--- config.mk ---
export PLATFORM = ihp-sg13g2
export DESIGN_NAME = mc_ctrlunit
export DESIGN_NICKNAME = d
export VERILOG_FILES = /design/src/rtl/cpu_pkg.sv /design/src/rtl/mc_waitcnt.sv /design/src/rtl/mc_ctrlunit.sv
export SDC_FILE = /design/constraint.sdc
export NUM_CORES = 1
export LEC_CHECK = 0
export ABC_AREA = 1
export BUFFER_PORTS_ARGS = -buffer_cell sg13g2_buf_2
export CORE_AREA = 20 20 83 86
export DETAILED_ROUTE_END_ITERATION = 12
export DIE_AREA = 0 0 103 106
export PLACE_DENSITY = 0.48
export SYNTH_ARGS = -nofsm -noshare
export SYNTH_HDL_FRONTEND = slang
export SYNTH_HIERARCHICAL = 1
export SYNTH_SLANG_ARGS = --single-unit
--- constraint.sdc ---
create_clock -name CLK -period 1.4 [get_ports CLK]
set_clock_uncertainty 0.05 [all_clocks]
set_input_delay 0.14 -clock CLK [delete_from_list [all_inputs] [get_ports CLK]]
set_output_delay 0.14 -clock CLK [all_outputs]
set_load 0.005 [all_outputs]
--- src/rtl/cpu_pkg.sv ---
// Shared CPU definitions: opcodes, control-unit states, ALU operation codes,
// program-counter source selects and the opcode classification helper.
package cpu_pkg;

  // Low 4 bits of the opcode carry the operation; wider opcodes must keep
  // their upper bits at zero.
  localparam int OPC_W = 4;

  typedef enum logic [OPC_W-1:0] {
    OP_AND  = 4'd0,
    OP_OR   = 4'd1,
    OP_ADD  = 4'd2,
    OP_SUB  = 4'd3,
    OP_ADDC = 4'd4,
    OP_SUBC = 4'd5,
    OP_SLT  = 4'd6,
    OP_ADDI = 4'd7,
    OP_ANDI = 4'd8,
    OP_ORI  = 4'd9,
    OP_LW   = 4'd10,
    OP_SW   = 4'd11,
    OP_BEQ  = 4'd12,
    OP_BNE  = 4'd13,
    OP_JMP  = 4'd14,
    OP_HALT = 4'd15
  } opcode_e;

  typedef enum logic [2:0] {
    S_IDLE   = 3'd0,
    S_FETCH  = 3'd1,
    S_DECODE = 3'd2,
    S_EXEC   = 3'd3,
    S_MEM    = 3'd4,
    S_WB     = 3'd5,
    S_HALT   = 3'd6
  } state_e;

  // Shared ALU interface operation codes.
  localparam logic [2:0] AC_AN  = 3'd0;  // and
  localparam logic [2:0] AC_OR  = 3'd1;  // or
  localparam logic [2:0] AC_ADX = 3'd2;  // add, no carry in
  localparam logic [2:0] AC_SBX = 3'd3;  // subtract, no borrow in
  localparam logic [2:0] AC_AD  = 3'd4;  // add with carry
  localparam logic [2:0] AC_SB  = 3'd5;  // subtract with borrow
  localparam logic [2:0] AC_LS  = 3'd6;  // set on less-than

  // PC source selects.
  localparam logic [1:0] PC_INC    = 2'd0;
  localparam logic [1:0] PC_BRANCH = 2'd1;
  localparam logic [1:0] PC_JUMP   = 2'd2;

  typedef struct packed {
    logic       is_rtype;
    logic       is_imm;
    logic       wrflag;
    logic [2:0] aluc;
  } op_class_t;

  // Datapath control word driven by the sequencer.
  typedef struct packed {
    logic       memreq;
    logic       memwe;
    logic       iord;
    logic       irwrite;
    logic       pcwrite;
    logic [1:0] pcsrc;
    logic [2:0] aluc;
    logic       alusrcb;
    logic       aluoutwe;
    logic       writereg;
    logic       memtoreg;
    logic       regdes;
    logic       wrflag;
    logic       retire;
  } ctrl_t;

  // Opcode classes, unchanged from the single-cycle decoder.
  function automatic op_class_t op_class(input logic [OPC_W-1:0] op);
    op_class_t c;
    c = '0;
    c.is_rtype = (op <= OP_SLT);
    unique case (opcode_e'(op))
      OP_AND:  begin c.aluc = AC_AN;                                end
      OP_OR:   begin c.aluc = AC_OR;                                end
      OP_ADD:  begin c.aluc = AC_ADX; c.wrflag = 1'b1;              end
      OP_SUB:  begin c.aluc = AC_SBX; c.wrflag = 1'b1;              end
      OP_ADDC: begin c.aluc = AC_AD;  c.wrflag = 1'b1;              end
      OP_SUBC: begin c.aluc = AC_SB;  c.wrflag = 1'b1;              end
      OP_SLT:  begin c.aluc = AC_LS;                                end
      OP_ADDI: begin c.aluc = AC_ADX; c.wrflag = 1'b1; c.is_imm = 1'b1; end
      OP_ANDI: begin c.aluc = AC_AN;  c.is_imm = 1'b1;              end
      OP_ORI:  begin c.aluc = AC_OR;  c.is_imm = 1'b1;              end
      OP_LW:   begin c.aluc = AC_ADX; c.is_imm = 1'b1;              end
      OP_SW:   begin c.aluc = AC_ADX; c.is_imm = 1'b1;              end
      OP_BEQ:  begin c.aluc = AC_SBX;                               end
      OP_BNE:  begin c.aluc = AC_SBX;                               end
      default: begin c.aluc = AC_AN;                                end
    endcase
    return c;
  endfunction

endpackage

--- src/rtl/mc_waitcnt.sv ---
// Memory wait counter: counts stalled request cycles and flags a timeout when
// the stall reaches MEMWAIT_MAX cycles with the ready still low.
import cpu_pkg::*;

module mc_waitcnt #(
  parameter int MEMWAIT_MAX = 1
) (
  input  logic clk,
  input  logic rst,
  input  logic active,
  input  logic memrdy,
  output logic timeout
);

  localparam int CW = $clog2(MEMWAIT_MAX + 1);

  logic [CW-1:0] count;

  // A ready on the limit cycle wins over the timeout.
  assign timeout = active && !memrdy && (count == CW'(MEMWAIT_MAX));

  // Count stalled cycles; any completion, timeout or leaving the access state clears.
  always_ff @(posedge clk or posedge rst) begin
    // NOTE: registered state uses non-blocking assignments so every flop samples pre-edge values.
    if (rst) begin
      count <= '0;
    end else if (active && !memrdy && !timeout) begin
      count <= count + 1'b1;
    end else begin
      count <= '0;
    end
  end

endmodule

--- src/rtl/mc_ctrlunit.sv ---
// Multi-cycle control unit: sequences FETCH/DECODE/EXEC/MEM/WB for the shared
// datapath, handshakes memory accesses and halts on HALT, illegal opcodes or
// bus timeouts.
import cpu_pkg::*;

module mc_ctrlunit #(
  parameter int OPW         = 4,
  parameter int MEMWAIT_MAX = 0
) (
  input  logic           CLK,
  input  logic           RST,
  input  logic [OPW-1:0] OP,
  input  logic           ZERO,
  input  logic           MEMRDY,
  output logic           MEMREQ,
  output logic           MEMWE,
  output logic           IORD,
  output logic           IRWRITE,
  output logic           PCWRITE,
  output logic [1:0]     PCSRC,
  output logic [2:0]     ALUC,
  output logic           ALUSRCB,
  output logic           ALUOUTWE,
  output logic           WRITEREG,
  output logic           MEMTOREG,
  output logic           REGDES,
  output logic           WRFLAG,
  output logic           RETIRE,
  output logic           HALTED,
  output logic           ILLEGAL,
  output logic           BUSERR
);

  state_e           state;
  state_e           state_next;
  ctrl_t            ctrl;
  op_class_t        cls;
  logic [OPC_W-1:0] opc;
  logic             upper_bad;
  logic             timeout;
  logic             set_illegal;
  logic             set_buserr;
  logic             illegal_q;
  logic             buserr_q;

  assign opc = OP[OPC_W-1:0];
  assign cls = op_class(opc);

  // Any set bit above the 4-bit operation field makes the opcode illegal.
  generate
    if (OPW > OPC_W) begin : g_upper
      assign upper_bad = |OP[OPW-1:OPC_W];
    end else begin : g_no_upper
      assign upper_bad = 1'b0;
    end
  endgenerate

  // The wait counter exists only when a timeout limit is configured.
  generate
    if (MEMWAIT_MAX > 0) begin : g_waitcnt
      logic mem_active;
      assign mem_active = (state == S_FETCH) || (state == S_MEM);
      mc_waitcnt #(
        .MEMWAIT_MAX (MEMWAIT_MAX)
      ) u_waitcnt (
        .clk     (CLK),
        .rst     (RST),
        .active  (mem_active),
        .memrdy  (MEMRDY),
        .timeout (timeout)
      );
    end else begin : g_no_waitcnt
      assign timeout = 1'b0;
    end
  endgenerate

  // State register and sticky halt-cause bits.
  always_ff @(posedge CLK or posedge RST) begin
    if (RST) begin
      state     <= S_IDLE;
      illegal_q <= 1'b0;
      buserr_q  <= 1'b0;
    end else begin
      state <= state_next;
      if (set_illegal) illegal_q <= 1'b1;
      if (set_buserr)  buserr_q  <= 1'b1;
    end
  end

  // Next-state and control decode from state, opcode and memory ready.
  always_comb begin
    // NOTE: every signal gets a default first so no path through the case infers a latch.
    state_next  = state;
    ctrl        = '0;
    set_illegal = 1'b0;
    set_buserr  = 1'b0;

    unique case (state)
      S_IDLE: begin
        state_next = S_FETCH;
      end

      S_FETCH: begin
        ctrl.memreq = 1'b1;
        if (MEMRDY) begin
          ctrl.irwrite = 1'b1;
          ctrl.pcwrite = 1'b1;
          ctrl.pcsrc   = PC_INC;
          state_next   = S_DECODE;
        end else if (timeout) begin
          set_buserr = 1'b1;
          state_next = S_HALT;
        end
      end

      S_DECODE: begin
        if (upper_bad) begin
          set_illegal = 1'b1;
          state_next  = S_HALT;
        end else if (opc == OP_JMP) begin
          ctrl.pcwrite = 1'b1;
          ctrl.pcsrc   = PC_JUMP;
          ctrl.retire  = 1'b1;
          state_next   = S_FETCH;
        end else if (opc == OP_HALT) begin
          state_next = S_HALT;
        end else begin
          state_next = S_EXEC;
        end
      end

      S_EXEC: begin
        ctrl.aluc     = cls.aluc;
        ctrl.alusrcb  = cls.is_imm;
        ctrl.aluoutwe = 1'b1;
        if (opc == OP_BEQ || opc == OP_BNE) begin
          ctrl.pcwrite = (opc == OP_BEQ) ? ZERO : !ZERO;
          ctrl.pcsrc   = PC_BRANCH;
          ctrl.retire  = 1'b1;
          state_next   = S_FETCH;
        end else if (opc == OP_LW || opc == OP_SW) begin
          state_next = S_MEM;
        end else begin
          state_next = S_WB;
        end
      end

      S_MEM: begin
        ctrl.memreq = 1'b1;
        ctrl.iord   = 1'b1;
        ctrl.memwe  = (opc == OP_SW);
        if (MEMRDY) begin
          if (opc == OP_SW) begin
            ctrl.retire = 1'b1;
            state_next  = S_FETCH;
          end else begin
            state_next = S_WB;
          end
        end else if (timeout) begin
          set_buserr = 1'b1;
          state_next = S_HALT;
        end
      end

      S_WB: begin
        ctrl.writereg = 1'b1;
        ctrl.memtoreg = (opc == OP_LW);
        ctrl.regdes   = cls.is_rtype;
        ctrl.wrflag   = cls.wrflag;
        ctrl.retire   = 1'b1;
        state_next    = S_FETCH;
      end

      S_HALT: begin
        state_next = S_HALT;
      end

      default: begin
        state_next = S_IDLE;
      end
    endcase
  end

  assign MEMREQ   = ctrl.memreq;
  assign MEMWE    = ctrl.memwe;
  assign IORD     = ctrl.iord;
  assign IRWRITE  = ctrl.irwrite;
  assign PCWRITE  = ctrl.pcwrite;
  assign PCSRC    = ctrl.pcsrc;
  assign ALUC     = ctrl.aluc;
  assign ALUSRCB  = ctrl.alusrcb;
  assign ALUOUTWE = ctrl.aluoutwe;
  assign WRITEREG = ctrl.writereg;
  assign MEMTOREG = ctrl.memtoreg;
  assign REGDES   = ctrl.regdes;
  assign WRFLAG   = ctrl.wrflag;
  assign RETIRE   = ctrl.retire;
  assign HALTED   = (state == S_HALT);
  assign ILLEGAL  = illegal_q;
  assign BUSERR   = buserr_q;

endmodule
; After elaboration in Yosys (flattened, before gate mapping)
; Cells that the tools add are included.
[totals]
register_bits = 3
word_cells = 63
output_inout_bits = 20
inputBits = 8
[classes]
eq_ne = 23
mux = 26
order_cmp = 1
n_reduce_logical = 12
[op_table]
columns = cell, count
row1 = 3-bit case mux with 6 select lines, 2
row2 = 4-bit == test (second input constant), 8
row3 = 3-bit two-way mux, 8
row4 = 4-bit by 3-bit == test with 1-bit output (second input constant), 4
row5 = 1-bit two-way mux, 10
row6 = 5-bit OR reduction, 2
row7 = 3-bit == test (second input constant), 3
row8 = 3-bit case mux with 3 select lines, 1
row9 = 4-bit by 2-bit == test with 1-bit output (second input constant), 2
row10 = 4-bit two-way mux, 2
row11 = 3-bit by 2-bit == test with 1-bit output (second input constant), 2
row12 = 2-bit OR reduction, 3
row13 = 5-bit two-way mux, 1
row14 = 4-bit by 1-bit == test with 1-bit output (second input constant), 1
row15 = 4-bit by 3-bit less-or-equal comparator with 1-bit output (second input constant), 1
row16 = 2-bit inequality test (second input constant), 2
row17 = 1-bit case mux with 4 select lines, 1
row18 = 4-bit OR reduction, 1
row19 = 3-bit by 1-bit == test with 1-bit output (second input constant), 1
row20 = 3-bit logical NOT, 1
row21 = 3-bit OR reduction, 1
row22 = 1-bit logical OR, 2
row23 = 2-bit two-way mux, 1
row24 = 2-bit AND reduction, 1
row25 = 1-bit logical NOT, 1

; Longest topological paths before layout
; Gate-level depths: netlist of run 1.
[logic_depth]
depth_word = 5
depth_mapped = 9
ltp_nobuf = 9

; Worst setup path before layout of run 1
; No wires, ideal clock.
[synth_timing]
path_type = reg2out
start = register state[2]
end = output PCWRITE
arrival_time_ns = 0.631
slack_ns = 0.579
path_buffers = 0
stages_incl_launch_ff = 8
path_cell_list = dfrbpq_1 > inv_8 > nand2_2 > nor2_2 > inv_4 > nor2_2 > a21oi_2 > nand2_2
[synth_via]
elab_chain_cells = 2
[synth_lines]
columns = element, line
row1 = from (decl), mc_ctrlunit.sv:34  ; state_e state;
row2 = from (signal assigned), mc_ctrlunit.sv:84  ; state <= state_next;
row3 = 3-bit by 2-bit == test with 1-bit output / 3-bit by 1-bit == test with 1-bit output (equally long branches), mc_ctrlunit.sv:98  ; unique case (state)
row4 = 3-bit case mux with 3 select lines (*), mc_ctrlunit.sv:98
row5 = to (decl), mc_ctrlunit.sv:19  ; output logic PCWRITE,
; Mark *: on every way between the ends. The rest lies on a longest branch, timed or not.

; Final worst setup path of run 1
[layout_timing]
start = register state[2]
end = output ALUC[2]
[layout_via]
elab_chain_cells = 2
[layout_lines]
columns = element, line
row1 = 3-bit by 2-bit == test with 1-bit output, mc_ctrlunit.sv:98
row2 = 5-bit two-way mux, mc_ctrlunit.sv:98
row3 = to (decl), mc_ctrlunit.sv:21  ; output logic [2:0] ALUC,
; No other way between the ends.

==> metrics.md, run 1 <==
| Metric | Value |
|---|---|
| Clk pin slew, worst setup/hold paths | `0.03 ns` |
| Number of global-route vias before repair | `581` |
| Hold Slack | `0.1909 ns` |
| Final Hold Viols | `0` |
| Row count | `16` |
| Drt first-iter violations | `12` |
| Routed wl Metal3 | `1008 um` |
| Slew HR | `0.9357` |
| Number of remaining DRC errors | `0` |
| Post-synth cell types | `23` |
| Num ports | `28` |
| GPL Wtd Cong | `0.5186` |
| Status | `finished, final reports clean` |
| Crit start category | `register` |
| Crit path kind | `register to primary output` |
| Routed length on Metal4 | `0 um` |
| Max FFs per register | `3` |
| Worst Tran Pin Value | `0.1613 ns` |
| Critical Path Max Stage Delay | `0.22 ns` |
| Tapcells | `0` |
| Final-layout fill cell count | `295` |
| Vias | `515` |
| GRT overflow | `0` |
| Crit end category | `primary output` |
| Peak supply drop | `4.025 mV` |
| Final slew viol count | `0` |
| Chip width | `103 um` |
| Clock network latency to the later pin of the worst-skew pair | `0.13 ns` |
| Die area | `10,920 um^2` |
| Main flop type after synthesis | `dfrbpq_1` |
| Number of diodes | `0` |
| Starting density of the core | `0.2014` |
| Postcts setup bufs | `0` |
| DR vias/cell | `5.000` |
| Syn Inst Count | `75` |
| Fmax | `0.9115 GHz` |
| Setup_tns | `0 ns` |
| Die H | `106 um` |
| Worst hold path type | `input pin to register` |
| Top cells by count, synth | `19 x nand2_1, 11 x inv_1, 7 x nor2_1` |
| First-pass GRT wire length | `3492 um` |
| Largest registers | `state x3` |
| Clock tree buffer depth | `2` |
| Routed WL | `2113 um` |
| Drt pass-1 iters | `4` |
| RSZ-0062 raised after global routing | `false` |
| Flops & latches, synth | `3` |
| CP cell instances | `inv_8, nand2_2, nor2_2, inv_4, nor4_1, buf_2` |
| Synth Area per Inst | `10.14 um^2` |
| # Max-Cap Violations | `0` |
| Worst Path Required | `1.21 ns` |
| Static Leakage | `171.1 nW` |
| Largest Register | `state` |
| Synth area leader | `dfrbpq_1` |
| Layout cell share with drive strength beyond 1 | `0.4175` |
| Root Buffer | `buf_2` |
| Combined area of the multi-input logic cells | `473.6 um^2` |
| Top cell type's share of synthesized area | `0.1933` |
| Synth warn | `3` |
| CTS sink count | `3` |
| Max-fanout violation count | `0` |
| Hold Buf Count CTS | `0` |
| Cell with the most instances after synthesis | `nand2_1` |
| Register area share after synthesis | `0.1933` |
| IO buf count | `25` |
| Metal2 wire length | `1104 um` |
| CTS tree | `built` |
| Initial antenna violation count | `0` |
| TritonCTS Buffers | `3` |
| Data arrival time of the worst path | `0.91 ns` |
| Final Cycle Share | `0.7836` |
| PD cells | `580.0 nW/um^2` |
| Syn Std Cell Area | `760.2 um^2` |
| CTS H-tree depth | `1` |
| PostCTS Resize Cnt | `0` |
| WL/cell | `20.51 um` |
| Nets | `112` |
| Total core area | `3774 um^2` |
| Antenna Nets Post-Route | `0` |
| Setup violators final | `0` |
| CP Max Fanout | `5` |
| DP HPWL | `1904 um` |
| Slowest stage cell on the critical path | `dfrbpq_1` |
| Top cells by area, synth | `dfrbpq_1 19%, nand2_1 18%, inv_1 7.9%` |
| All-Layer GR Usage | `0.02986` |
| FF+latch area | `147.0 um^2` |
| Area Overhead vs Synth | `33.17%` |
| Post-layout min period | `1.097 ns` |
| Largest net degree at the start of global routing | `7` |
through the flow:
step                      utilization  setup slack [ns]  std cells  total power [mW]  instance area (um^2)
final                          0.2683            0.3030        103            0.5872                  1012
after global routing           0.2683            0.2166        103            0.6486                  1012
after CTS                      0.2683            0.2903        103            0.5989                  1012
after detailed placement       0.2596            0.4497         99            0.5246                 979.8
after global placement         0.2596            0.4416         99            0.5316                 979.8
after floorplan                     -            0.5790         76            0.3907                 767.5
cell usage in the layout (no fill, tap or decap):
master,instances
nor3_1,2
inv_4,1
o21ai_1,2
a22oi_1,1
inv_2,4
dfrbpq_1,3
nor2_2,3
nand3_1,4
nor4_1,2
nand4_1,1
a221oi_1,1
nand2_2,3
nor3_2,2
buf_2,28
inv_1,12
a21oi_2,1
a21oi_1,2
and2_1,1
inv_8,1
xor2_1,1
tielo,2
nand2_1,19
nor2_1,7
critical path: cells and delay by family (launching register included):
| family | cells | cell delay (ns) |
|---|---|---|
| simple gates | 3 | 0.32 |
| buf+inv | 3 | 0.22 |
| flops | 1 | 0.22 |
path summary, 6_finish.rpt:
path,startpoint,end,slack [ns],depth (start not counted)
setup / recovery,state[2],ALUC[2],0.30,6
hold / removal,MEMRDY,state[1],0.19,3
setup reg to reg,state[2],state[0],0.59,7
hold reg to reg,state[1],state[0],0.36,3
max in group asynchronous,RST,state[0],1.08,2
min in group asynchronous,RST,state[1],0.20,2
area by class of cell:
class / instances / area share
Multi-Input combinational cell: 52 / 0.4677
Timing Repair Buffer: 25 / 0.2240
Sequential cell: 3 / 0.1452
Inverter: 17 / 0.1165
Clock buffer: 3 / 0.02688
Tie cell: 2 / 0.01434
Clock inverter: 1 / 0.005376
per-layer routing:
layer	share of wire	vias to the layer above	GRT usage
Metal2	0.52	226	0.07632
Metal5	0	-	0
Metal3	0.48	0	0.04740
Metal4	0	0	0
Metal1	-	289	-
power breakdown:
part	internal (mW)	switching, mW
logic	0.133	0.180
registers	0.172	0.0312
clock network	0.0439	0.0269
total	0.349	0.238
logic make-up (layout without fill, tap and decap cells):
kind of cell | after synthesis | count (layout) | share of synthesized area
other cells | 1 | 2 | 0.009547
simple gates | 44 | 44 | 0.5036
xor+xnor | 1 | 1 | 0.01909
buf+inv | 19 | 46 | 0.1742
compound gates | 7 | 7 | 0.1002
flops | 3 | 3 | 0.1933
(Power assumes the default switching activity.)
==> inputs of run 2 (changes only) <==
ABC_AREA = 0   (was 1)
PLACE_DENSITY = 0.53   (was 0.48)
clock period = 0.95 ns   (was 1.4 ns; I/O delays follow)
==> run 2 against run 1 <==
  * Combinational power rose by 110%
  * Highest routed layer is now Metal4
  * Sequential share of layout area is 2.1 points lower
  * Clock power rose by 48%
  * Global-route usage increased by 0.21 points
  * Register-to-register slack lost 0.49 ns
  * Via count increased by 24%
  * Largest power group unchanged
  * The flow now finishes with violations (setup timing)
==> metrics.md, run 2 <==
| Metric | Value |
|---|---|
| Chip width | `103 um (unchanged)` |
| Synth area leader | `dfrbpq_1 (unchanged)` |
| Synth warn | `3 (unchanged)` |
| Main flop type after synthesis | `dfrbpq_1 (unchanged)` |
| Hold Buf Count CTS | `0 (unchanged)` |
| Antenna Nets Post-Route | `0 (unchanged)` |
| Root Buffer | `buf_2 (unchanged)` |
| Tapcells | `0 (unchanged)` |
| Commonest cells after routing, fill and taps aside | `31 x buf_2, 17 x buf_1, 9 x inv_1 (was 28 x buf_2, 19 x nand2_1, 12 x inv_1)` |
| CTS sink count | `3 (unchanged)` |
| Setup violators final | `9 (was 0)` |
| Post-layout min period | `0.9842 ns` |
| Register area share after synthesis | `0.1674 (was 0.1933)` |
| IO buf count | `25 (unchanged)` |
| Largest net degree at the start of global routing | `9 (was 7)` |
| Final Cycle Share | `1.036` |
| Worst hold path type | `input pin to async pin (was input pin to register)` |
| Final core occ | `0.3250 (was 0.2683)` |
| DR vias/cell | `5.407 (was 5.000)` |
| Largest Register | `state (unchanged)` |
| Clock network latency to the later pin of the worst-skew pair | `0.13 ns (about the same)` |
| Num ports | `28 (unchanged)` |
| Cell with the most instances after synthesis | `inv_1 (was nand2_1)` |
| Crit end category | `primary output (unchanged)` |
| TritonCTS Buffers | `3 (unchanged)` |
| GPL Wtd Cong | `0.5257 (was 0.5186)` |
| Syn Inst Count | `75 (unchanged)` |
| Syn Std Cell Area | `878.2 um^2 (was 760.2 um^2)` |
| Largest registers | `state x3 (unchanged)` |
| Crit start category | `register (unchanged)` |
| Top cells by count, synth | `9 x inv_1, 6 x nand3_1, 6 x o21ai_1 (was 19 x nand2_1, 11 x inv_1, 7 x nor2_1)` |
| Starting density of the core | `0.2327 (was 0.2014)` |
| Number of remaining DRC errors | `0 (unchanged)` |
| Final Hold Viols | `0 (unchanged)` |
| Top cells by area, synth | `dfrbpq_1 17%, nand3_1 6.2%, o21ai_1 6.2% (was dfrbpq_1 19%, nand2_1 18%, inv_1 7.9%)` |
| Peak supply drop | `5.531 mV (was 4.025 mV)` |
| Fmax | `1.016 GHz` |
| Max FFs per register | `3 (unchanged)` |
| Vias | `638 (was 515)` |
| Worst Tran Pin Value | `0.1404 ns (was 0.1613 ns)` |
| CTS tree | `built (unchanged)` |
| First-pass GRT wire length | `3852 um (was 3492 um)` |
| Number of diodes | `0 (unchanged)` |
| All-Layer GR Usage | `0.03198 (was 0.02986)` |
| Area Overhead vs Synth | `39.67% (was 33.17%)` |
| Total core area | `3774 um^2 (unchanged)` |
| Worst Path Required | `0.81 ns (was 1.21 ns)` |
| Static Leakage | `160.0 nW (was 171.1 nW)` |
| CP Max Fanout | `6 (was 5)` |
| Crit path kind | `register to primary output (unchanged)` |
| Die area | `10,920 um^2 (unchanged)` |
| Final WS setup | `-0.03417 ns (was 0.3030 ns)` |
| Final-layout fill cell count | `284 (was 295)` |
| # Max-Cap Violations | `0 (unchanged)` |
| Die H | `106 um (unchanged)` |
| Slew HR | `0.9440 (was 0.9357)` |
| Failing checks | `setup timing` |
| Top cell type's share of synthesized area | `0.1674 (was 0.1933)` |
| PD cells | `881.8 nW/um^2 (was 580.0 nW/um^2)` |
| Status | `finished with violations (was finished, final reports clean)` |
| Drt pass-1 iters | `4 (unchanged)` |
| WL/cell | `22.31 um (was 20.51 um)` |
| Row count | `16 (unchanged)` |
| Nets | `127 (was 112)` |
| Clock tree buffer depth | `2 (unchanged)` |
| Layout cell share with drive strength beyond 1 | `0.3983 (was 0.4175)` |
| Drt first-iter violations | `45 (was 12)` |
| Final slew viol count | `0 (unchanged)` |
| Clk pin slew, worst setup/hold paths | `0.03 ns (about the same)` |
| Routed WL | `2633 um (was 2113 um)` |
| CTS H-tree depth | `1 (unchanged)` |
| Initial antenna violation count | `0 (unchanged)` |
| Flops & latches, synth | `3 (unchanged)` |
| Max-fanout violation count | `0 (unchanged)` |
| RSZ-0062 raised after global routing | `true (was false)` |
| Commonest non-fill, non-tap cell in the layout | `buf_2 (unchanged)` |
| Post-synth cell types | `32 (was 23)` |
| Setup_tns | `-0.1556 ns (was 0 ns)` |
| GRT overflow | `0 (unchanged)` |
| DP HPWL | `2004 um (was 1904 um)` |
| Number of global-route vias before repair | `650 (was 581)` |
| Data arrival time of the worst path | `0.84 ns (was 0.91 ns)` |
| Synth Area per Inst | `11.71 um^2 (was 10.14 um^2)` |
## run 2: metrics by stage
| step | instances | instance area (um^2) | setup WS [ns] | total power, mW | hold WS (ns) |
|---|---|---|---|---|---|
| 2_1_floorplan | 76 | 885.4 | 0.1286 | 0.7015 | 0.1713 |
| 3_3_place_gp | 103 | 1058 | 0.05367 | 0.8500 | 0.2993 |
| 3_5_place_dp | 103 | 1058 | 0.05566 | 0.8457 | 0.2963 |
| 4_1_cts | 114 | 1174 | -0.02659 | 1.026 | 0.1548 |
| 5_1_grt | 118 | 1227 | -0.1059 | 1.177 | 0.1646 |
| 6_report | 118 | 1227 | -0.03417 | 1.082 | 0.1579 |
## run 2: final timing paths
check	start	to	slack (ns)	cells after the start
setup / recovery	state[0]	REGDES	-0.03	5
max in group asynchronous	RST	state[0]	0.67	2
hold / removal	RST	state[1]	0.16	2
setup reg to reg	state[0]	state[0]	0.10	5
hold reg to reg	state[0]	state[2]	0.28	1
min in group CLK	MEMRDY	state[1]	0.16	3
## run 2: power by group
part	switching [mW]	total, mW	internal, mW
Sequential	0.0590	0.320	0.261
Clock	0.0405	0.105	0.0647
Combinational	0.322	0.656	0.334
## run 2: logic make-up after synthesis
group	share of synthesized area
DFF	0.1674
other	0.008264
AOI/OAI and AO/OA	0.1364
buffers and inverters	0.2025
xor gates and xnor gates	0.04959
and+or+nand+nor	0.4360
## run 2: what timing repair did
item                                    CTS  global route
gates resized for setup                   8             6
setup buffers                             8             4
pin swaps                                 9             2
endpoints found under the setup margin   12            16
## run 2: area by class of cell
class / instances / area (um^2) / area share
clock buffers: 3 / 27.22 / 0.02219
clock inverters: 1 / 5.443 / 0.004438
inverters: 10 / 58.06 / 0.04734
multi-input cells: 54 / 591.5 / 0.4823
flip-flops and latches: 3 / 152.4 / 0.1243
tie cells: 2 / 14.52 / 0.01183
repair buffers: 45 / 377.4 / 0.3077
## run 2: critical path: stages, from the launching register on
cell      delay [ns]
dfrbpq_2        0.21
buf_1           0.08
nand3b_1        0.12
nand2b_2        0.15
a21oi_2         0.06
buf_2           0.08
## run 2: per-layer routing
| metal | GRT usage | share of wire | wire length [um] |
|---|---|---|---|
| Metal2 | 0.08368 | 0.55 | 1436 |
| Metal3 | 0.04937 | 0.41 | 1080 |
| Metal4 | 0 | 0.044 | 116 |
| Metal5 | 0 | 0 | 0 |
==> inputs of run 3 (changes only) <==
CORE_AREA = 25 25 88 91   (was 20 20 83 86)
DIE_AREA = 0 0 113 116   (was 0 0 103 106)
SYNTH_HIERARCHICAL = not set   (was 1)
==> run 3 against run 2 <==
  * Synthesized cell count unchanged
  * Register-to-register slack got worse by 0.05 ns
  * Cell count down 1.7%
  * The run still ends with setup timing unresolved
  * Largest cell class unchanged
==> metrics.md, run 3 <==
| Metric | Value |
|---|---|
| Largest registers | `state x3 (unchanged)` |
| Max-fanout violation count | `0 (unchanged)` |
| Syn Inst Count | `75 (unchanged)` |
| Status | `finished with violations (unchanged)` |
| Clk pin slew, worst setup/hold paths | `0.03 ns (about the same)` |
| Setup_tns | `-0.1076 ns (was -0.1556 ns)` |
| Chip width | `113 um (was 103 um)` |
| Top cells by count, synth | `9 x inv_1, 6 x nand3_1, 6 x o21ai_1 (unchanged)` |
| Cell with the most instances after synthesis | `inv_1 (unchanged)` |
| Synth area leader | `dfrbpq_1 (unchanged)` |
| WL/cell | `24.28 um (was 22.31 um)` |
| Setup violators final | `6 (was 9)` |
| Commonest cells after routing, fill and taps aside | `29 x buf_2, 15 x buf_1, 9 x inv_1 (was 31 x buf_2, 17 x buf_1, 9 x inv_1)` |
| Metal2 wire length | `1601 um (was 1436 um)` |
| Cell Count, Final, Fillers Out | `116 (was 118)` |
| Pre-CTS setup slack | `0.02647 ns (was 0.05566 ns)` |
| IO buf count | `25 (unchanged)` |
| RSZ-0062 raised after global routing | `true (unchanged)` |
| Final Cycle Share | `1.037 (was 1.036)` |
| Register area share after synthesis | `0.1674 (unchanged)` |
| Crit start category | `register (unchanged)` |
| Peak supply drop | `3.082 mV (was 5.531 mV)` |
| Layout cell share with drive strength beyond 1 | `0.4138 (was 0.3983)` |
| Switching Fraction | `0.3856 (was 0.3895)` |
| Slew HR | `0.9407 (was 0.9440)` |
| Slowest stage cell on the critical path | `dfrbpq_2 (unchanged)` |
| Antenna Nets Post-Route | `0 (unchanged)` |
| Commonest non-fill, non-tap cell in the layout | `buf_2 (unchanged)` |
| Root Buffer | `buf_2 (unchanged)` |
| Critical Path Max Stage Delay | `0.22 ns (was 0.21 ns)` |
| Flops & latches, synth | `3 (unchanged)` |
| Clock tree buffer depth | `2 (unchanged)` |
| Logic pwr share | `0.626 (was 0.607)` |
| GRT overflow | `0 (unchanged)` |
| Syn Std Cell Area | `878.2 um^2 (unchanged)` |
| Number of global-route vias before repair | `597 (was 650)` |
| PD cells | `905.6 nW/um^2 (was 881.8 nW/um^2)` |
| # Max-Cap Violations | `0 (unchanged)` |
| Crit path kind | `register to primary output (unchanged)` |
| Finished Cell Area | `1250 um^2 (was 1227 um^2)` |
| GPL Wtd Cong | `0.4868 (was 0.5257)` |
| Total core area | `4010 um^2 (was 3774 um^2)` |
| All-Layer GR Usage | `0.02841 (was 0.03198)` |
| Area Overhead vs Synth | `42.36% (was 39.67%)` |
| Failing checks | `setup timing (unchanged)` |
| Tapcells | `0 (unchanged)` |
| Fmax | `1.016 GHz (about the same)` |
| Nets | `125 (was 127)` |
| Clock group share of total power | `0.092 (was 0.097)` |
| Final WS setup | `-0.03474 ns (was -0.03417 ns)` |
| Synth Area per Inst | `11.71 um^2 (unchanged)` |
| Largest net degree at the start of global routing | `9 (unchanged)` |
| Starting density of the core | `0.2190 (was 0.2327)` |
| Routed wl Metal3 | `1141 um (was 1080 um)` |
| Post-synth cell types | `32 (unchanged)` |
| Die area | `13,110 um^2 (was 10,920 um^2)` |
| Main flop type after synthesis | `dfrbpq_1 (unchanged)` |
| DR vias/cell | `5.319 (was 5.407)` |
| Max FFs per register | `3 (unchanged)` |
| Number of remaining DRC errors | `0 (unchanged)` |
| Drt first-iter violations | `36 (was 45)` |
| Largest Register | `state (unchanged)` |
| Flop pwr share | `0.281 (was 0.296)` |
| Drt pass-1 iters | `4 (unchanged)` |
| CTS H-tree depth | `1 (unchanged)` |
| Initial antenna violation count | `0 (unchanged)` |
| CP cell instances | `nor2b_2, nand2_2, nor4_2, buf_2 (was buf_1, nand3b_1, nand2b_2, a21oi_2, buf_2)` |
| Post-layout min period | `0.9847 ns (was 0.9842 ns)` |
| Row count | `17 (was 16)` |
| Number of diodes | `0 (unchanged)` |
| Clock network latency to the later pin of the worst-skew pair | `0.13 ns (about the same)` |
| Worst Tran Pin Value | `0.1487 ns (was 0.1404 ns)` |
| Top cell type's share of synthesized area | `0.1674 (unchanged)` |
| Routed WL | `2816 um (was 2633 um)` |
| Hold Slack | `0.1693 ns (was 0.1579 ns)` |
| Die H | `116 um (was 106 um)` |
| CTS tree | `built (unchanged)` |
| Vias | `617 (was 638)` |
| CTS sink count | `3 (unchanged)` |
| Final slew viol count | `0 (unchanged)` |
| Data arrival time of the worst path | `0.84 ns (about the same)` |
| First-pass GRT wire length | `4046 um (was 3852 um)` |
| Synth warn | `1 (was 3)` |
| CP Max Fanout | `6 (unchanged)` |
| Final Hold Viols | `0 (unchanged)` |
| Cell internal pwr | `0.6954 mW (was 0.6601 mW)` |
| Worst Path Required | `0.81 ns (about the same)` |
| DP HPWL | `2205 um (was 2004 um)` |
| Top cells by area, synth | `dfrbpq_1 17%, nand3_1 6.2%, o21ai_1 6.2% (unchanged)` |
| Placed inst area | `1049 um^2 (was 1058 um^2)` |
| Crit end category | `primary output (unchanged)` |
| Num ports | `28 (unchanged)` |
| Dpl cells | `102 (was 103)` |
| Static Leakage | `172.5 nW (was 160.0 nW)` |
| Routed length on Metal4 | `73 um (was 116 um)` |
| Psw | `0.4365 mW (was 0.4213 mW)` |
| TritonCTS Buffers | `3 (unchanged)` |
| Worst hold path type | `input pin to async pin (unchanged)` |
[run 3: power groups by stage]
stage	Sequential (mW)	Clock, mW	Combinational, mW
2_1_floorplan	0.293	0	0.408
3_3_place_gp	0.313	0	0.526
3_5_place_dp	0.318	0	0.526
4_1_cts	0.320	0.106	0.615
5_1_grt	0.324	0.116	0.781
6_report	0.319	0.104	0.709
[run 3: path summary, 6_finish.rpt]
path / start / end / slack, ns / cells past startpoint
worst max-delay path: state[0] / ALUC[2] / -0.03 / 4
worst min-delay path: RST / state[2] / 0.17 / 2
worst max register to register: state[0] / state[0] / 0.05 / 5
worst min register to register: state[0] / state[2] / 0.34 / 2
max in group asynchronous: RST / state[1] / 0.66 / 2
min in group CLK: MEMRDY / state[0] / 0.18 / 3
[run 3: worst max-delay path, delay by kind of cell (launching register included)]
kind                   cells  cell delay (ns)
buffers and inverters      1             0.11
flip-flops                 1             0.22
AND/OR/NAND/NOR            3             0.38
[run 3: cell type report]
cell class	instances	area, um^2
Fill cell	306	2760
Multi-Input combinational cell	54	596.9
Timing Repair Buffer	43	391.9
Sequential cell	3	152.4
Inverter	10	61.69
Clock buffer	3	27.22
Tie cell	2	14.52
Clock inverter	1	5.443
[run 3: cell families (layout without fill, tap and decap cells)]
logic type             count (synthesis)  count (layout)  share of synthesized area
buffers and inverters                 17              57                     0.2025
AO/OA/AOI/OAI                         12              12                     0.1364
XOR/XNOR                               3               3                    0.04959
AND/OR/NAND/NOR                       39              39                     0.4360
flip-flops                             3               3                     0.1674
other                                  1               2                   0.008264
[run 3: stage by stage]
step | util | power (mW)
after floorplan | - | 0.7015
after global routing | 0.3118 | 1.221
final | 0.3118 | 1.132
after detailed placement | 0.2615 | 0.8438
after global placement | 0.2615 | 0.8384
after CTS | 0.2964 | 1.040
[run 3: repair_timing]
action | in CTS | in global routing
setup buffers | 10 | 1
hold buffers | 0 | 0
endpoints found under the setup margin | 13 | 16
gates resized for setup | 7 | 11
pin swaps | 3 | 3
[run 3: per-layer routing]
metal | up-vias | share of wire | GRT usage
Metal1 | 330 | - | -
Metal4 | 0 | 0.026 | 0
Metal2 | 273 | 0.57 | 0.07173
Metal5 | - | 0 | 0
Metal3 | 14 | 0.41 | 0.04451
